`src/rtl/gshare_pkg.sv`:
```
// Shared types for the gshare predictor update path: 2-bit counter encoding,
// default geometry and the saturating counter update.
package gshare_pkg;

  localparam int I_WIDTH = 7;
  localparam int DEPTH   = 8;

  typedef enum logic [1:0] {
    SNT = 2'b00,
    WNT = 2'b01,
    WT  = 2'b10,
    ST  = 2'b11
  } ctr_t;

  function automatic ctr_t sat_update(ctr_t s, logic taken);
    if (taken) return (s == ST)  ? ST  : ctr_t'(s + 2'd1);
    else       return (s == SNT) ? SNT : ctr_t'(s - 2'd1);
  endfunction

endpackage

```
`src/rtl/gshare_updater_branch_queue.sv`:
```
// Circular FIFO of in-flight conditional branches: PHT index plus the counter
// state captured one cycle after fetch, written back into the entry by pointer.
module branch_queue
  import gshare_pkg::*;
#(
  parameter int I_WIDTH = gshare_pkg::I_WIDTH,
  parameter int DEPTH   = gshare_pkg::DEPTH,
  localparam int PW     = $clog2(DEPTH)
) (
  input  logic             clk,
  input  logic             rst_n,
  input  logic             push_i,
  input  logic [I_WIDTH:0] push_idx_i,
  input  logic             pop_i,
  input  logic             flush_i,
  input  logic             wr_en_i,
  input  logic [PW-1:0]    wr_ptr_i,
  input  ctr_t             wr_state_i,
  output logic [I_WIDTH:0] head_idx_o,
  output ctr_t             head_state_o,
  output logic [PW-1:0]    tail_ptr_o,
  output logic             empty_o,
  output logic             full_o
);

  typedef struct packed {
    logic [I_WIDTH:0] idx;
    ctr_t             state;
  } bq_entry_t;

  bq_entry_t         mem_q [DEPTH];
  logic [PW-1:0]     head_q, head_d;
  logic [PW-1:0]     tail_q, tail_d;
  logic [PW:0]       count_q, count_d;

  // NOTE: entry storage has no reset; validity is tracked only by head/tail/count.
  always_ff @(posedge clk) begin
    if (wr_en_i) mem_q[wr_ptr_i].state <= wr_state_i;
    if (push_i)  mem_q[tail_q] <= '{idx: push_idx_i, state: SNT};
  end

  // NOTE: every combinational output gets a default first so no latch is inferred.
  always_comb begin
    head_d  = head_q;
    tail_d  = tail_q;
    count_d = count_q;
    if (flush_i) begin
      head_d  = '0;
      tail_d  = '0;
      count_d = '0;
    end else begin
      if (push_i) tail_d = tail_q + 1'b1;
      if (pop_i)  head_d = head_q + 1'b1;
      case ({push_i, pop_i})
        2'b10:   count_d = count_q + 1'b1;
        2'b01:   count_d = count_q - 1'b1;
        default: count_d = count_q;
      endcase
    end
  end

  // NOTE: sequential state uses non-blocking assignments only.
  always_ff @(posedge clk or negedge rst_n) begin
    if (!rst_n) begin
      head_q  <= '0;
      tail_q  <= '0;
      count_q <= '0;
    end else begin
      head_q  <= head_d;
      tail_q  <= tail_d;
      count_q <= count_d;
    end
  end

  assign head_idx_o   = mem_q[head_q].idx;
  assign head_state_o = mem_q[head_q].state;
  assign tail_ptr_o   = tail_q;
  assign empty_o      = (count_q == '0);
  assign full_o       = (count_q == (PW+1)'(DEPTH));

endmodule

```
`src/rtl/gshare_updater.sv`:
```
// gshare front/commit companion: forms the PHT read index, tracks in-flight
// branches and produces the PHT counter write plus mispredict/history repair.
module gshare_updater
  import gshare_pkg::*;
#(
  parameter int I_WIDTH = gshare_pkg::I_WIDTH,
  parameter int DEPTH   = gshare_pkg::DEPTH
) (
  input  logic             clk,
  input  logic             resetN,
  input  logic             fetchValid,
  input  logic [I_WIDTH:0] fetchPC,
  output logic [I_WIDTH:0] index,
  input  logic [1:0]       predState,
  output logic             prediction,
  output logic             queueFull,
  input  logic             commitValid,
  input  logic             commitTaken,
  output logic [I_WIDTH:0] previousIndex,
  output logic [1:0]       newState,
  output logic             predictorWrite,
  output logic             mispredict
);

  localparam int PW = $clog2(DEPTH);

  logic [I_WIDTH:0] ghr_spec_q, ghr_spec_d;
  logic [I_WIDTH:0] ghr_commit_q, ghr_commit_d;
  logic [I_WIDTH:0] ghr_fwd;
  logic             cap_pend_q, cap_pend_d;
  logic [PW-1:0]    cap_ptr_q, cap_ptr_d;
  logic [I_WIDTH:0] prev_index_q, prev_index_d;
  ctr_t             new_state_q, new_state_d;
  logic             pred_write_q, pred_write_d;
  logic             mispredict_q, mispredict_d;

  logic [I_WIDTH:0] head_idx;
  ctr_t             head_state;
  logic [PW-1:0]    tail_ptr;
  logic             q_empty, q_full;
  logic             do_commit, mis_now, push;

  // A branch fetched last cycle already counts in the history used this cycle.
  assign ghr_fwd    = cap_pend_q ? {ghr_spec_q[I_WIDTH-1:0], predState[1]} : ghr_spec_q;
  assign index      = fetchPC ^ ghr_fwd;
  assign prediction = cap_pend_q & predState[1];

  assign do_commit = commitValid & ~q_empty;
  assign mis_now   = do_commit & (commitTaken != head_state[1]);
  assign push      = fetchValid & ~q_full & ~mis_now;

  branch_queue #(.I_WIDTH(I_WIDTH), .DEPTH(DEPTH)) u_queue (
    .clk          (clk),
    .rst_n        (resetN),
    .push_i       (push),
    .push_idx_i   (index),
    .pop_i        (do_commit),
    .flush_i      (mis_now),
    .wr_en_i      (cap_pend_q),
    .wr_ptr_i     (cap_ptr_q),
    .wr_state_i   (ctr_t'(predState)),
    .head_idx_o   (head_idx),
    .head_state_o (head_state),
    .tail_ptr_o   (tail_ptr),
    .empty_o      (q_empty),
    .full_o       (q_full)
  );

  always_comb begin
    ghr_spec_d   = ghr_spec_q;
    ghr_commit_d = ghr_commit_q;
    cap_pend_d   = push;
    cap_ptr_d    = push ? tail_ptr : cap_ptr_q;
    prev_index_d = prev_index_q;
    new_state_d  = new_state_q;
    pred_write_d = do_commit;
    mispredict_d = mis_now;

    if (cap_pend_q) ghr_spec_d = {ghr_spec_q[I_WIDTH-1:0], predState[1]};

    if (do_commit) begin
      prev_index_d = head_idx;
      new_state_d  = sat_update(head_state, commitTaken);
      ghr_commit_d = {ghr_commit_q[I_WIDTH-1:0], commitTaken};
    end

    // Repair from the committed view, which now includes this branch's outcome.
    if (mis_now) begin
      ghr_spec_d = {ghr_commit_q[I_WIDTH-1:0], commitTaken};
      cap_pend_d = 1'b0;
    end
  end

  always_ff @(posedge clk or negedge resetN) begin
    if (!resetN) begin
      ghr_spec_q   <= '0;
      ghr_commit_q <= '0;
      cap_pend_q   <= 1'b0;
      cap_ptr_q    <= '0;
      prev_index_q <= '0;
      new_state_q  <= SNT;
      pred_write_q <= 1'b0;
      mispredict_q <= 1'b0;
    end else begin
      ghr_spec_q   <= ghr_spec_d;
      ghr_commit_q <= ghr_commit_d;
      cap_pend_q   <= cap_pend_d;
      cap_ptr_q    <= cap_ptr_d;
      prev_index_q <= prev_index_d;
      new_state_q  <= new_state_d;
      pred_write_q <= pred_write_d;
      mispredict_q <= mispredict_d;
    end
  end

  assign queueFull      = q_full;
  assign previousIndex  = prev_index_q;
  assign newState       = new_state_q;
  assign predictorWrite = pred_write_q;
  assign mispredict     = mispredict_q;

  a_no_fetch_when_full: assert property (
    @(posedge clk) disable iff (!resetN) !(fetchValid && q_full)
  ) else $warning("protocol: fetchValid asserted while queueFull, fetch dropped");

endmodule

```
`config.mk`:
```
export PLATFORM = ihp-sg13g2
export DESIGN_NAME = gshare_updater
export DESIGN_NICKNAME = d
export VERILOG_FILES = /design/src/rtl/gshare_pkg.sv /design/src/rtl/gshare_updater_branch_queue.sv /design/src/rtl/gshare_updater.sv
export SDC_FILE = /design/constraint.sdc
export NUM_CORES = 1
export LEC_CHECK = 0
export ABC_AREA = 1
export BUFFER_PORTS_ARGS = -buffer_cell sg13g2_buf_2
export CAP_MARGIN = 25
export CORE_MARGIN = 20
export CORE_UTILIZATION = 60
export CTS_BUF_LIST = sg13g2_buf_8
export DETAILED_ROUTE_END_ITERATION = 8
export PLACE_DENSITY = 0.81
export SLEW_MARGIN = 25
export SYNTH_ARGS = -nofsm -noshare
export SYNTH_HDL_FRONTEND = slang
export SYNTH_SLANG_ARGS = --single-unit
```
`constraint.sdc`:
```
create_clock -name clk -period 3.8 [get_ports clk]
set_input_delay 0.19 -clock clk [delete_from_list [all_inputs] [get_ports clk]]
set_output_delay 0.19 -clock clk [all_outputs]
set_load 0.05 [all_outputs]
```
* Word-level counts from Yosys, hierarchy flattened
Memories as Yosys holds them, arrays and structs flattened. Index checks and enable logic that the tools add are counted.
Operators by class: bitwise operators 9, add/sub/neg operators 6, multiplexer cells 16, equal/unequal tests 5, reduce and logical (&&, ||, !) cells 5
Operator list (number):
- two-way mux 8 bit | 2
- two-way mux 3 bit | 4
- one-hot mux 4 bit (2 select lines) | 1
- XOR 8 bit | 1
- adder 3 x 1 -> 3 bit, second input constant | 2
- two-way mux 2 bit | 3
- AND 1 bit | 5
- two-way mux 1 bit | 5
- adder 4 x 1 -> 4 bit, second input constant | 1
- == test 2 bit, second input constant | 2
- == test 4 bit, second input constant | 1
- logical NOT 4 bit | 1
- two-way mux 4 bit | 1
- nonzero test 2 bit | 2
- subtractor 4 x 1 -> 4 bit, second input constant | 1
- NOT 1 bit | 3
- nonzero test 3 bit | 1
- adder 2 x 1 -> 2 bit, second input constant | 1
- == test 2 x 1 -> 1 bit, second input constant | 1
- logical NOT 2 bit | 1
- subtractor 2 x 1 -> 2 bit, second input constant | 1
- inequality test 1 bit | 1
Storage, ports and cells: output and inout port bits 22, word-level logic and storage cells 53, memory bits (writable) 80, memories 1, register bits 41
Memory list:
- u_queue.mem_q | depth 8, width 10, read ports 1, clocked after memory_dff 0, wr ports 2, line gshare_updater_branch_queue.sv:31 | bq_entry_t mem_q [DEPTH];

* Depth between registers and ports, before layout
Gate-level depths: netlist of run 1.
depth in word-level cells 9, depth in mapped cells 18, mapped depth without buffers 17

* Modules after synthesis
A second synthesis of run 1 with hierarchy kept.
Second synthesis, totals: cells, all modules 659, area, all modules 10710.3 um^2
By module, submodules not included:
- branch_queue | area each 8219.1 um^2, cells each 520, instances 1, seq. area each 4409.0 um^2
- gshare_updater | area each 2491.2 um^2, cells each 139, instances 1, seq. area each 1518.7 um^2

* Worst setup path after synthesis of run 1
OpenSTA, ideal clock, no wires.
path type register to register, start register u_queue.head_q[0], end memory u_queue.mem_q[4][4] (netlist name), setup slack 2.241 ns, buffers on the path 3, clock period less this slack 1.559 ns, library setup time 0.125 ns, stages on the path, launching flop included 16, data arrival time 1.434 ns, data required time 3.675 ns, cell sequence dfrbpq_1 -> inv_4 -> buf_8 -> nand3_1 -> nor2b_1 -> nand2_2 -> nand2_1 -> nand2b_1 -> nand3_1 -> buf_8 -> nand2_2 -> inv_4 -> nand2_1 -> nor3_2 -> buf_2 -> mux2_1
RTL lines:
- start, declared | line gshare_updater_branch_queue.sv:32 | logic [PW-1:0] head_q, head_d;
- start signal, assigned | line gshare_updater_branch_queue.sv:65 | head_q <= '0;
- start signal, assigned | line gshare_updater_branch_queue.sv:69 | head_q <= head_d;
- end, declared | line gshare_updater_branch_queue.sv:31

==> impl_metrics.ini, run 1 <==
[placed_design]
io_buffers = 36
dp_cells = 732
pre_cts_ws_ns = 1.43
gp_congestion = 0.470
post-dp-hpwl_mm = 14.8

[setup_path]
reg2reg_from = u_queue.head_q[0]
required_ns = 3.97
arrival_ns = 2.65
critical_path.max_fanout = 8
endpoint_kind = register
critPathTopFamily = simple AND/OR/NAND/NOR gates
cp-start-kind = register
path_buf_inv = 5
critPathMaxStageDelay_ns = 0.42
reg2reg_depth = 16
slowest_stage = nor3_1
worst-setup-path-type = reg2reg
worstReg2RegEnd = u_queue.mem_q[2][3]
path_cells = buf_1 -> inv_4 -> buf_1 -> nand3_1 -> nand2_1 -> nor2_1 -> nand2_1 -> nand2_1 -> nand2b_1 -> nand3_1 -> nand2_2 -> nor2_2 -> inv_1 -> nor3_1 -> buf_1 -> mux2_1
reg2reg_slack_ns = 1.32

[global_routing]
grt_pass1_wl_mm = 30.9
use_metal4_pct = 0.387
grtUsageTotal_pct = 9.28
grt_max_degree = 17
busiest_layer = Metal2
grt_overflow = 0
metal2_usage_pct = 25.5
grt_pass1_vias = 4704
use_metal3_pct = 12.8
antenna_found_initial = 0

[drt]
wire_per_inst_um = 25.1
vias = 4687
vias_per_cell = 5.95
drc = 0
dr.first_iter.drc_count = 250
routed_wl_mm = 19.8
drtPass1Iterations = 4
ant_nets = 0

[logic_synthesis]
yosysWarnings = 1
synth.distinct_cells = 29
synth.largest_area_cell = dfrbpq_1
synth_area_per_cell_um2 = 17.3
synthTopCellsByArea = dfrbpq_1 56%, mux2_1 8.6%, nand2_1 6.4%
netlist_area_um2 = 10500
ys_seq_area_share_pct = 56.2
synth_top_area_share_pct = 56.2
syn_inst = 609
yosys_most_used_dff = dfrbpq_1
ys_ff_latch = 121

[layout]
syn_to_final_growth_pct = 19.4
post_route_cells_drive_above_1_share_pct = 12.8
multi_input_area_um2 = 3830
fillers = 707
final_cells = 788
final_nets = 798
num_antenna_cells = 0
register_area_um2 = 5930

[hold_path]
holdCritStartpoint = commitTaken
hp-class = in2reg
min_to = ghr_commit_q[0]
whs_path_depth = 3

[cts]
cts_resized = 0
ctsLongestPathBuffers = 3
insertion_delay_ns = 0.30
clock_sinks = 121
clkTransAtPathRegs_ns = 0.02
numCtsBuffers = 49
cts_tree = done
cts_setup_buffers = 0
clock_tree.root_cell = buf_8
htree_num_levels = 5
hold_buffers = 0

[sta]
slew_violations = 0
finalCritPeriodShare_pct = 65.2
fin_crit_ns = 2.48
finalHoldViolCount = 0
setup_ws_ns = 1.32
finalSetupViolCount = 0
skew_ns = 0.00705
maxSlewHeadroom_pct = 78.8
setup_tns_ns = 0
fmax_mhz = 404
worstMarginPinSlew_ns = 0.531
rsz0062_at_grt = false
drv_fanout = 1

[power]
vdd_drop_max_mv = 6.04
leakage_nw = 362
power_mw = 5.60
power_density_nw_per_um2 = 445

[outcome]
outcome = finished, violations left
violations = fanout limit

[die]
fp.dieH_um = 173
rows = 34
die_x_um = 173
ioPinCount = 37
dieArea_um2 = 29800
tap_cells = 0
core_area_um2 = 17000
initial_core_util_pct = 62.2

[job]
cap_viol_max_count = 0
power breakdown:
group | switching [mW] | internal (mW)
logic | 0.992 | 0.531
registers | 0.204 | 2.49
clock network | 0.437 | 0.946
Yosys cell counts, types with 4 or more instances:
cell type,number
a22oi_1,5
a21oi_1,51
inv_1,63
nor3_1,14
nand2_2,6
nor2_1,15
nand2b_1,10
buf_2,9
xor2_1,7
buf_8,5
buf_1,24
nand2_1,93
xnor2_1,4
nand3_1,38
dfrbpq_1,121
o21ai_1,72
mux2_1,50
state kept, by name (all words and copies together) (netlist names):
name and count:
u_queue.head_q 3, u_queue.count_q 4, ghr_commit_q 7, previousIndex 8, u_queue.tail_ptr_o 3, cap_ptr_q 3, u_queue.mem_q 80, predictorWrite 1
newState 2, mispredict 1, cap_pend_q 1, ghr_spec_q 8
placed cells by master (no fill, tap or decap), types with 2 or more instances in the layout:
master | synthesis | final
buf_1 | 24 | 47
nor3_2 | 2 | 2
a221oi_1 | 3 | 3
a22oi_1 | 5 | 5
xor2_1 | 7 | 7
o21ai_1 | 72 | 72
a21oi_1 | 51 | 51
nand3_1 | 38 | 38
xnor2_1 | 4 | 4
buf_2 | 9 | 36
inv_1 | 63 | 70
nor2_2 | 2 | 2
buf_8 | 5 | 49
mux2_1 | 50 | 50
nand2_1 | 93 | 93
inv_2 | 2 | 2
inv_4 | 3 | 3
nor2b_1 | 3 | 3
tiehi | 1 | 80
dfrbpq_1 | 121 | 121
nand2_2 | 6 | 6
nor2_1 | 15 | 15
nor3_1 | 14 | 14
and2_1 | 2 | 2
nand2b_1 | 10 | 10
logic make-up (layout without fill, tap and decap cells):
logic type	Yosys count	after routing	synth area share (%)
multiplexers	50	50	8.60
buffers and inverters	107	207	7.38
other	1	80	0.0688
AND/OR/NAND/NOR	186	186	14.5
XOR/XNOR	11	11	1.51
flip-flops	121	121	56.2
AO/OA/AOI/OAI	133	133	11.8
routing by layer:
layer | routed length [um] | vias up | part of all wire (%)
Metal5 | 0 | - | 0
Metal1 | - | 2390 | -
Metal4 | 1030 | 0 | 5.2
Metal3 | 7510 | 167 | 38
Metal2 | 11300 | 2130 | 57
tightest hold or removal path, cell delays in order:
cell and delay [ns]:
buf_2 0.07, nand2_1 0.05, o21ai_1 0.05
how the worst max path moves through the flow:
stage	start	to	slack (ns)	cells after the start
after floorplan	u_queue.head_q[0]	u_queue.mem_q[4][4]	2.24	15
after global placement	u_queue.head_q[0]	u_queue.mem_q[2][3]	1.56	16
after detailed placement	u_queue.head_q[0]	u_queue.mem_q[2][3]	1.43	16
after CTS	u_queue.head_q[0]	u_queue.mem_q[2][3]	1.38	16
after global routing	u_queue.head_q[0]	u_queue.mem_q[2][3]	1.20	16
final	u_queue.head_q[0]	u_queue.mem_q[2][3]	1.32	16
metrics by stage:
stage,hold WS (ns),area [um^2],util (%)
after floorplan,0.268,11100,-
after global routing,0.109,12600,74.2
after global placement,0.279,11400,67.2
final,0.109,12600,74.2
after CTS,0.0978,12600,74.2
after detailed placement,0.283,11400,67.2
layout make-up:
cell class	count	area share, %
tie cells	80	4.61
inverters	68	3.10
clock buffers	49	9.18
clock inverters	7	0.303
repair buffers	83	5.30
flip-flops and latches	121	47.1
multi-input cells	380	30.4
Note: power is estimated with default switching activity, not from simulation.
==> run 2: changes to the inputs <==
clock period = 2.6 ns   (was 3.8 ns; I/O delays follow)
==> impl_metrics.ini, run 2 (same netlist as run 1, synthesis figures left out) <==
[layout]
syn_to_final_growth_pct = 19.6
register_area_um2 = 5930
final_area_um2 = 12600
post_route_cells_drive_above_1_share_pct = 12.9
fillers = 706
final_util_pct = 74.3
num_antenna_cells = 0
final_common_cell = dfrbpq_1
mostFrequentLayoutCells = 121 x dfrbpq_1, 93 x nand2_1, 80 x tiehi, 72 x o21ai_1, 70 x inv_1
largest_register_ffs = 80
final_nets = 798
multi_input_area_um2 = 3830
regMostFlops = u_queue.mem_q

[job]
cap_viol_max_count = 0

[global_routing]
grt_overflow = 0
use_metal4_pct = 0.0929
busiest_layer = Metal2
grtUsageTotal_pct = 9.16
grt_max_degree = 17
grt_pass1_vias = 4696
grt_pass1_wl_mm = 30.8
antenna_found_initial = 0
metal2_usage_pct = 25.5
use_metal3_pct = 12.6

[cts]
ctsLongestPathBuffers = 3
htree_num_levels = 5
insertion_delay_ns = 0.29
clock_sinks = 121
cts_tree = done
cts_resized = 0
hold_buffers = 0
clock_tree.root_cell = buf_8
clkTransAtPathRegs_ns = 0.02
numCtsBuffers = 49
cts_setup_buffers = 0

[setup_path]
reg2reg_depth = 15
reg2reg_from = u_queue.head_q[0]
worst-setup-path-type = reg2reg
reg2reg_slack_ns = 0.49
required_ns = 2.77
arrival_ns = 2.28
cp-start-kind = register
endpoint_kind = register
worstReg2RegEnd = u_queue.mem_q[2][5]
critical_path.max_fanout = 8

[power]
p_clk_share_pct = 24.8
p_seq_share_pct = 48.2
switching_share_pct = 28.8
p_int_mw = 5.81
power_mw = 8.16
vdd_drop_max_mv = 5.84
leakage_nw = 362
power_density_nw_per_um2 = 647
power.switching_mw = 2.35
combPwrFrac_pct = 26.9

[die]
die_x_um = 173
fp.dieH_um = 173
core_area_um2 = 17000
ioPinCount = 37
rows = 34
dieArea_um2 = 29800
tap_cells = 0
initial_core_util_pct = 62.2

[drt]
routed_wl_mm = 19.3
vias_per_cell = 5.92
drc = 0
drtPass1Iterations = 4
ant_nets = 0
wire_per_inst_um = 24.5
dr.first_iter.drc_count = 372
vias = 4666

[sta]
slew_violations = 0
fin_crit_ns = 2.11
rsz0062_at_grt = false
fmax_mhz = 473
worstMarginPinSlew_ns = 0.362
finalSetupViolCount = 0
setup_tns_ns = 0
setup_ws_ns = 0.486
maxSlewHeadroom_pct = 85.6
finalHoldViolCount = 0
skew_ns = 0.00585
drv_fanout = 1
finalCritPeriodShare_pct = 81.3

[hold_path]
hp-class = in2async

[placed_design]
io_buffers = 36
post-dp-hpwl_mm = 14.1
placed_cell_area_um2 = 11400
pre_cts_ws_ns = 0.513
gp_congestion = 0.469

[outcome]
violations = fanout limit
outcome = finished, violations left
run 2: cell types whose count changed in the layout (fill, tap and decap cells not counted):
cell   delta
buf_1     -1
buf_8     +1
run 2: critical path: stages, from the launching register on:
cell,delay (ns)
dfrbpq_1,0.28
inv_4,0.07
buf_1,0.13
nand3_1,0.07
nand2_1,0.06
nor2_1,0.06
nand2_1,0.07
nand2_1,0.06
nand2b_1,0.08
nand3_1,0.07
nand2_2,0.13
nor2_2,0.12
inv_1,0.07
nor3_1,0.22
buf_1,0.29
mux2_1,0.22
run 2: stage by stage:
stage,std cells,hold WS [ns]
final,788,0.0397
after global routing,788,0.0217
after CTS,788,0.0247
after detailed placement,732,0.282
after global placement,732,0.278
after floorplan,688,0.227
run 2: cell type report:
class	instances	area share [%]
sequential	121	47.0
clock inverter	7	0.302
timing repair buffer	83	5.43
inverter	68	3.09
clock buffer	49	9.17
multi-input combinational	380	30.4
tie	80	4.60
run 2: per-layer routing:
metal	vias up	wire [um]	share of wire (%)
Metal4	0	1170	6.1
Metal2	2109	10700	56
Metal3	173	7390	38
Metal5	-	0	0
Metal1	2384	-	-
run 2: power by group through the flow:
stage,Sequential (mW),Clock [mW],Combinational (mW)
after floorplan,3.96,0,1.55
after global placement,3.93,0,2.10
after detailed placement,3.95,0,2.16
after CTS,3.94,2.04,2.20
after global routing,3.99,2.14,2.43
final,3.94,2.03,2.20
run 2: worst max-delay path by stage:
stage,startpoint,endpoint,slack (ns),depth (start not counted)
2_1_floorplan,u_queue.head_q[0],u_queue.mem_q[4][4],1.04,15
3_3_place_gp,u_queue.head_q[0],u_queue.mem_q[3][6],0.63,15
3_5_place_dp,u_queue.head_q[0],u_queue.mem_q[1][8],0.51,17
4_1_cts,u_queue.head_q[0],u_queue.mem_q[2][5],0.52,15
5_1_grt,u_queue.head_q[0],u_queue.mem_q[1][7],0.31,17
6_report,u_queue.head_q[0],u_queue.mem_q[2][5],0.49,15
==> run 3: changes to the inputs <==
CORE_UTILIZATION = 55   (was 60)
PLACE_DENSITY = 0.78   (was 0.81)
clock period = 1.7 ns   (was 2.6 ns; I/O delays follow)
==> impl_metrics.ini, run 3 (same netlist as run 1, synthesis figures left out) <==
[global_routing]
grt_overflow = 0
busiest_layer = Metal2
grtUsageTotal_pct = 8.67
grt_max_degree = 17
grt_pass1_wl_mm = 31.1
antenna_found_initial = 0
use_metal3_pct = 11.6
grt_pass1_vias = 4627
metal2_usage_pct = 24.3
use_metal4_pct = 0.358

[outcome]
violations = fanout limit, setup timing
outcome = finished, violations left

[drt]
drtPass1Iterations = 5
vias_per_cell = 5.83
routed_wl_mm = 20.2
dr.first_iter.drc_count = 317
ant_nets = 0
drc = 0
wire_per_inst_um = 24.3
vias = 4854

[die]
ioPinCount = 37
die_x_um = 178
initial_core_util_pct = 57.7
tap_cells = 0
core_area_um2 = 18300
fp.dieH_um = 178
rows = 35
dieArea_um2 = 31800

[placed_design]
pre_cts_ws_ns = -0.0513
gp_congestion = 0.477
post-dp-hpwl_mm = 14.8
io_buffers = 36
placed_cell_area_um2 = 11700
dp_cells = 754

[cts]
htree_num_levels = 5
insertion_delay_ns = 0.30
numCtsBuffers = 49
ctsLongestPathBuffers = 3
clock_sinks = 121
clock_tree.root_cell = buf_8
clkTransAtPathRegs_ns = 0.02
cts_tree = done

[sta]
maxSlewHeadroom_pct = 84.1
finalSetupViolCount = 9
holdWs_ns = 0.0453
finalHoldViolCount = 0
fmax_mhz = 574
drv_fanout = 1
finalCritPeriodShare_pct = 103
worstMarginPinSlew_ns = 0.398
setup_ws_ns = -0.0433
skew_ns = 0.0129
fin_crit_ns = 1.74
slew_violations = 0
rsz0062_at_grt = true

[setup_path]
worst-setup-path-type = reg2reg
reg2reg_from = u_queue.head_q[0]
required_ns = 1.87
worstReg2RegEnd = u_queue.mem_q[3][3]
endpoint_kind = register
arrival_ns = 1.91
reg2reg_slack_ns = -0.04
path_cells = inv_4 -> nand3_1 -> nand2_1 -> nor2_2 -> nand2_2 -> nand2_2 -> nand2b_1 -> nand3_1 -> nand2_2 -> inv_4 -> nand2_2 -> nor3_1 -> buf_2 -> mux2_1
slowest_stage = dfrbpq_2
critPathMaxStageDelay_ns = 0.23
crit_path_frequent_cell = nand2_2
cp-start-kind = register
critical_path.max_fanout = 8
critPathTopFamily = simple AND/OR/NAND/NOR gates
reg2reg_depth = 14
path_buf_inv = 3

[power]
vdd_drop_max_mv = 15.2
power_density_nw_per_um2 = 969
leakage_nw = 417

[layout]
final_common_cell = dfrbpq_1
largest_register_ffs = 80
num_antenna_cells = 0
syn_to_final_growth_pct = 25.2
final_area_um2 = 13200
final_cells = 832
regMostFlops = u_queue.mem_q
final_nets = 842
post_route_cells_drive_above_1_share_pct = 16.8
final_util_pct = 72.2
mostFrequentLayoutCells = 119 x dfrbpq_1, 86 x nand2_1, 80 x tiehi, 72 x o21ai_1, 71 x buf_1

[hold_path]
min_to = u_queue.mem_q[7][0]
whs_path_depth = 3
holdCritStartpoint = predState[0]
hp-class = in2reg

[job]
cap_viol_max_count = 0
==> run 3: cell count changes in the layout (fill, tap and decap cells not counted), moves of 2 or more <==
cell      previous run  this run
buf_1               46        71
buf_2               36        44
buf_8               50        57
nand2_1             93        86
nand2_2              6        13
nor2_1              15        11
nor2_2               2         6
nor3_1              14        10
nor3_2               2         6
buf_4                0         2
dfrbpq_1           121       119
dfrbpq_2             0         2
==> run 3: timing repair <==
action | in CTS | in global routing
hold buffers | 0 | 1
setup buffers | 1 | 20
setup endpoints to repair | 27 | 68
gates resized for setup | 4 | 28
pin swaps | 0 | 7
hold endpoints to repair | 0 | 3
==> run 3: how the worst max path moves through the flow <==
stage / start / endpoint / slack, ns / cells past startpoint
2_1_floorplan: u_queue.head_q[0] / u_queue.mem_q[4][4] / 0.14 / 15
5_1_grt: u_queue.head_q[0] / u_queue.mem_q[3][3] / -0.18 / 12
4_1_cts: u_queue.head_q[1] / u_queue.count_q[3] / 0.003 / 17
6_report: u_queue.head_q[0] / u_queue.mem_q[3][3] / -0.04 / 14
3_5_place_dp: u_queue.head_q[0] / u_queue.count_q[1] / -0.05 / 15
3_3_place_gp: u_queue.head_q[1] / u_queue.count_q[2] / 0.04 / 15
==> run 3: cell type report <==
class / instances / area [um^2]
tie cells: 80 / 581
flip-flops and latches: 121 / 5930
inverters: 68 / 392
fillers: 798 / 5090
multi-input cells: 380 / 3910
clock buffers: 49 / 1160
repair buffers: 127 / 1190
clock inverters: 7 / 38.1
==> run 3: worst min-delay path, cell delays in order <==
cell     delay (ns)
buf_2          0.11
nand2_1        0.06
a21oi_1        0.06
==> run 3: per-layer routing <==
metal	wire, um	share of wire, %
Metal5	7	0.035
Metal2	11400	56
Metal3	7560	37
Metal4	1240	6.1
==> run 3: power breakdown <==
| group | total, mW | internal, mW | switching (mW) |
|---|---|---|---|
| Sequential | 6.04 | 5.58 | 0.458 |
| Combinational | 3.67 | 1.40 | 2.27 |
| Clock | 3.09 | 2.11 | 0.975 |
==> run 3: through the flow <==
step | power, mW | TNS [ns]
finish | 12.8 | -0.236
floorplan | 8.44 | 0
CTS | 12.6 | 0
global route | 13.4 | -4.58
global placement | 9.36 | 0
detailed placement | 9.50 | -0.230
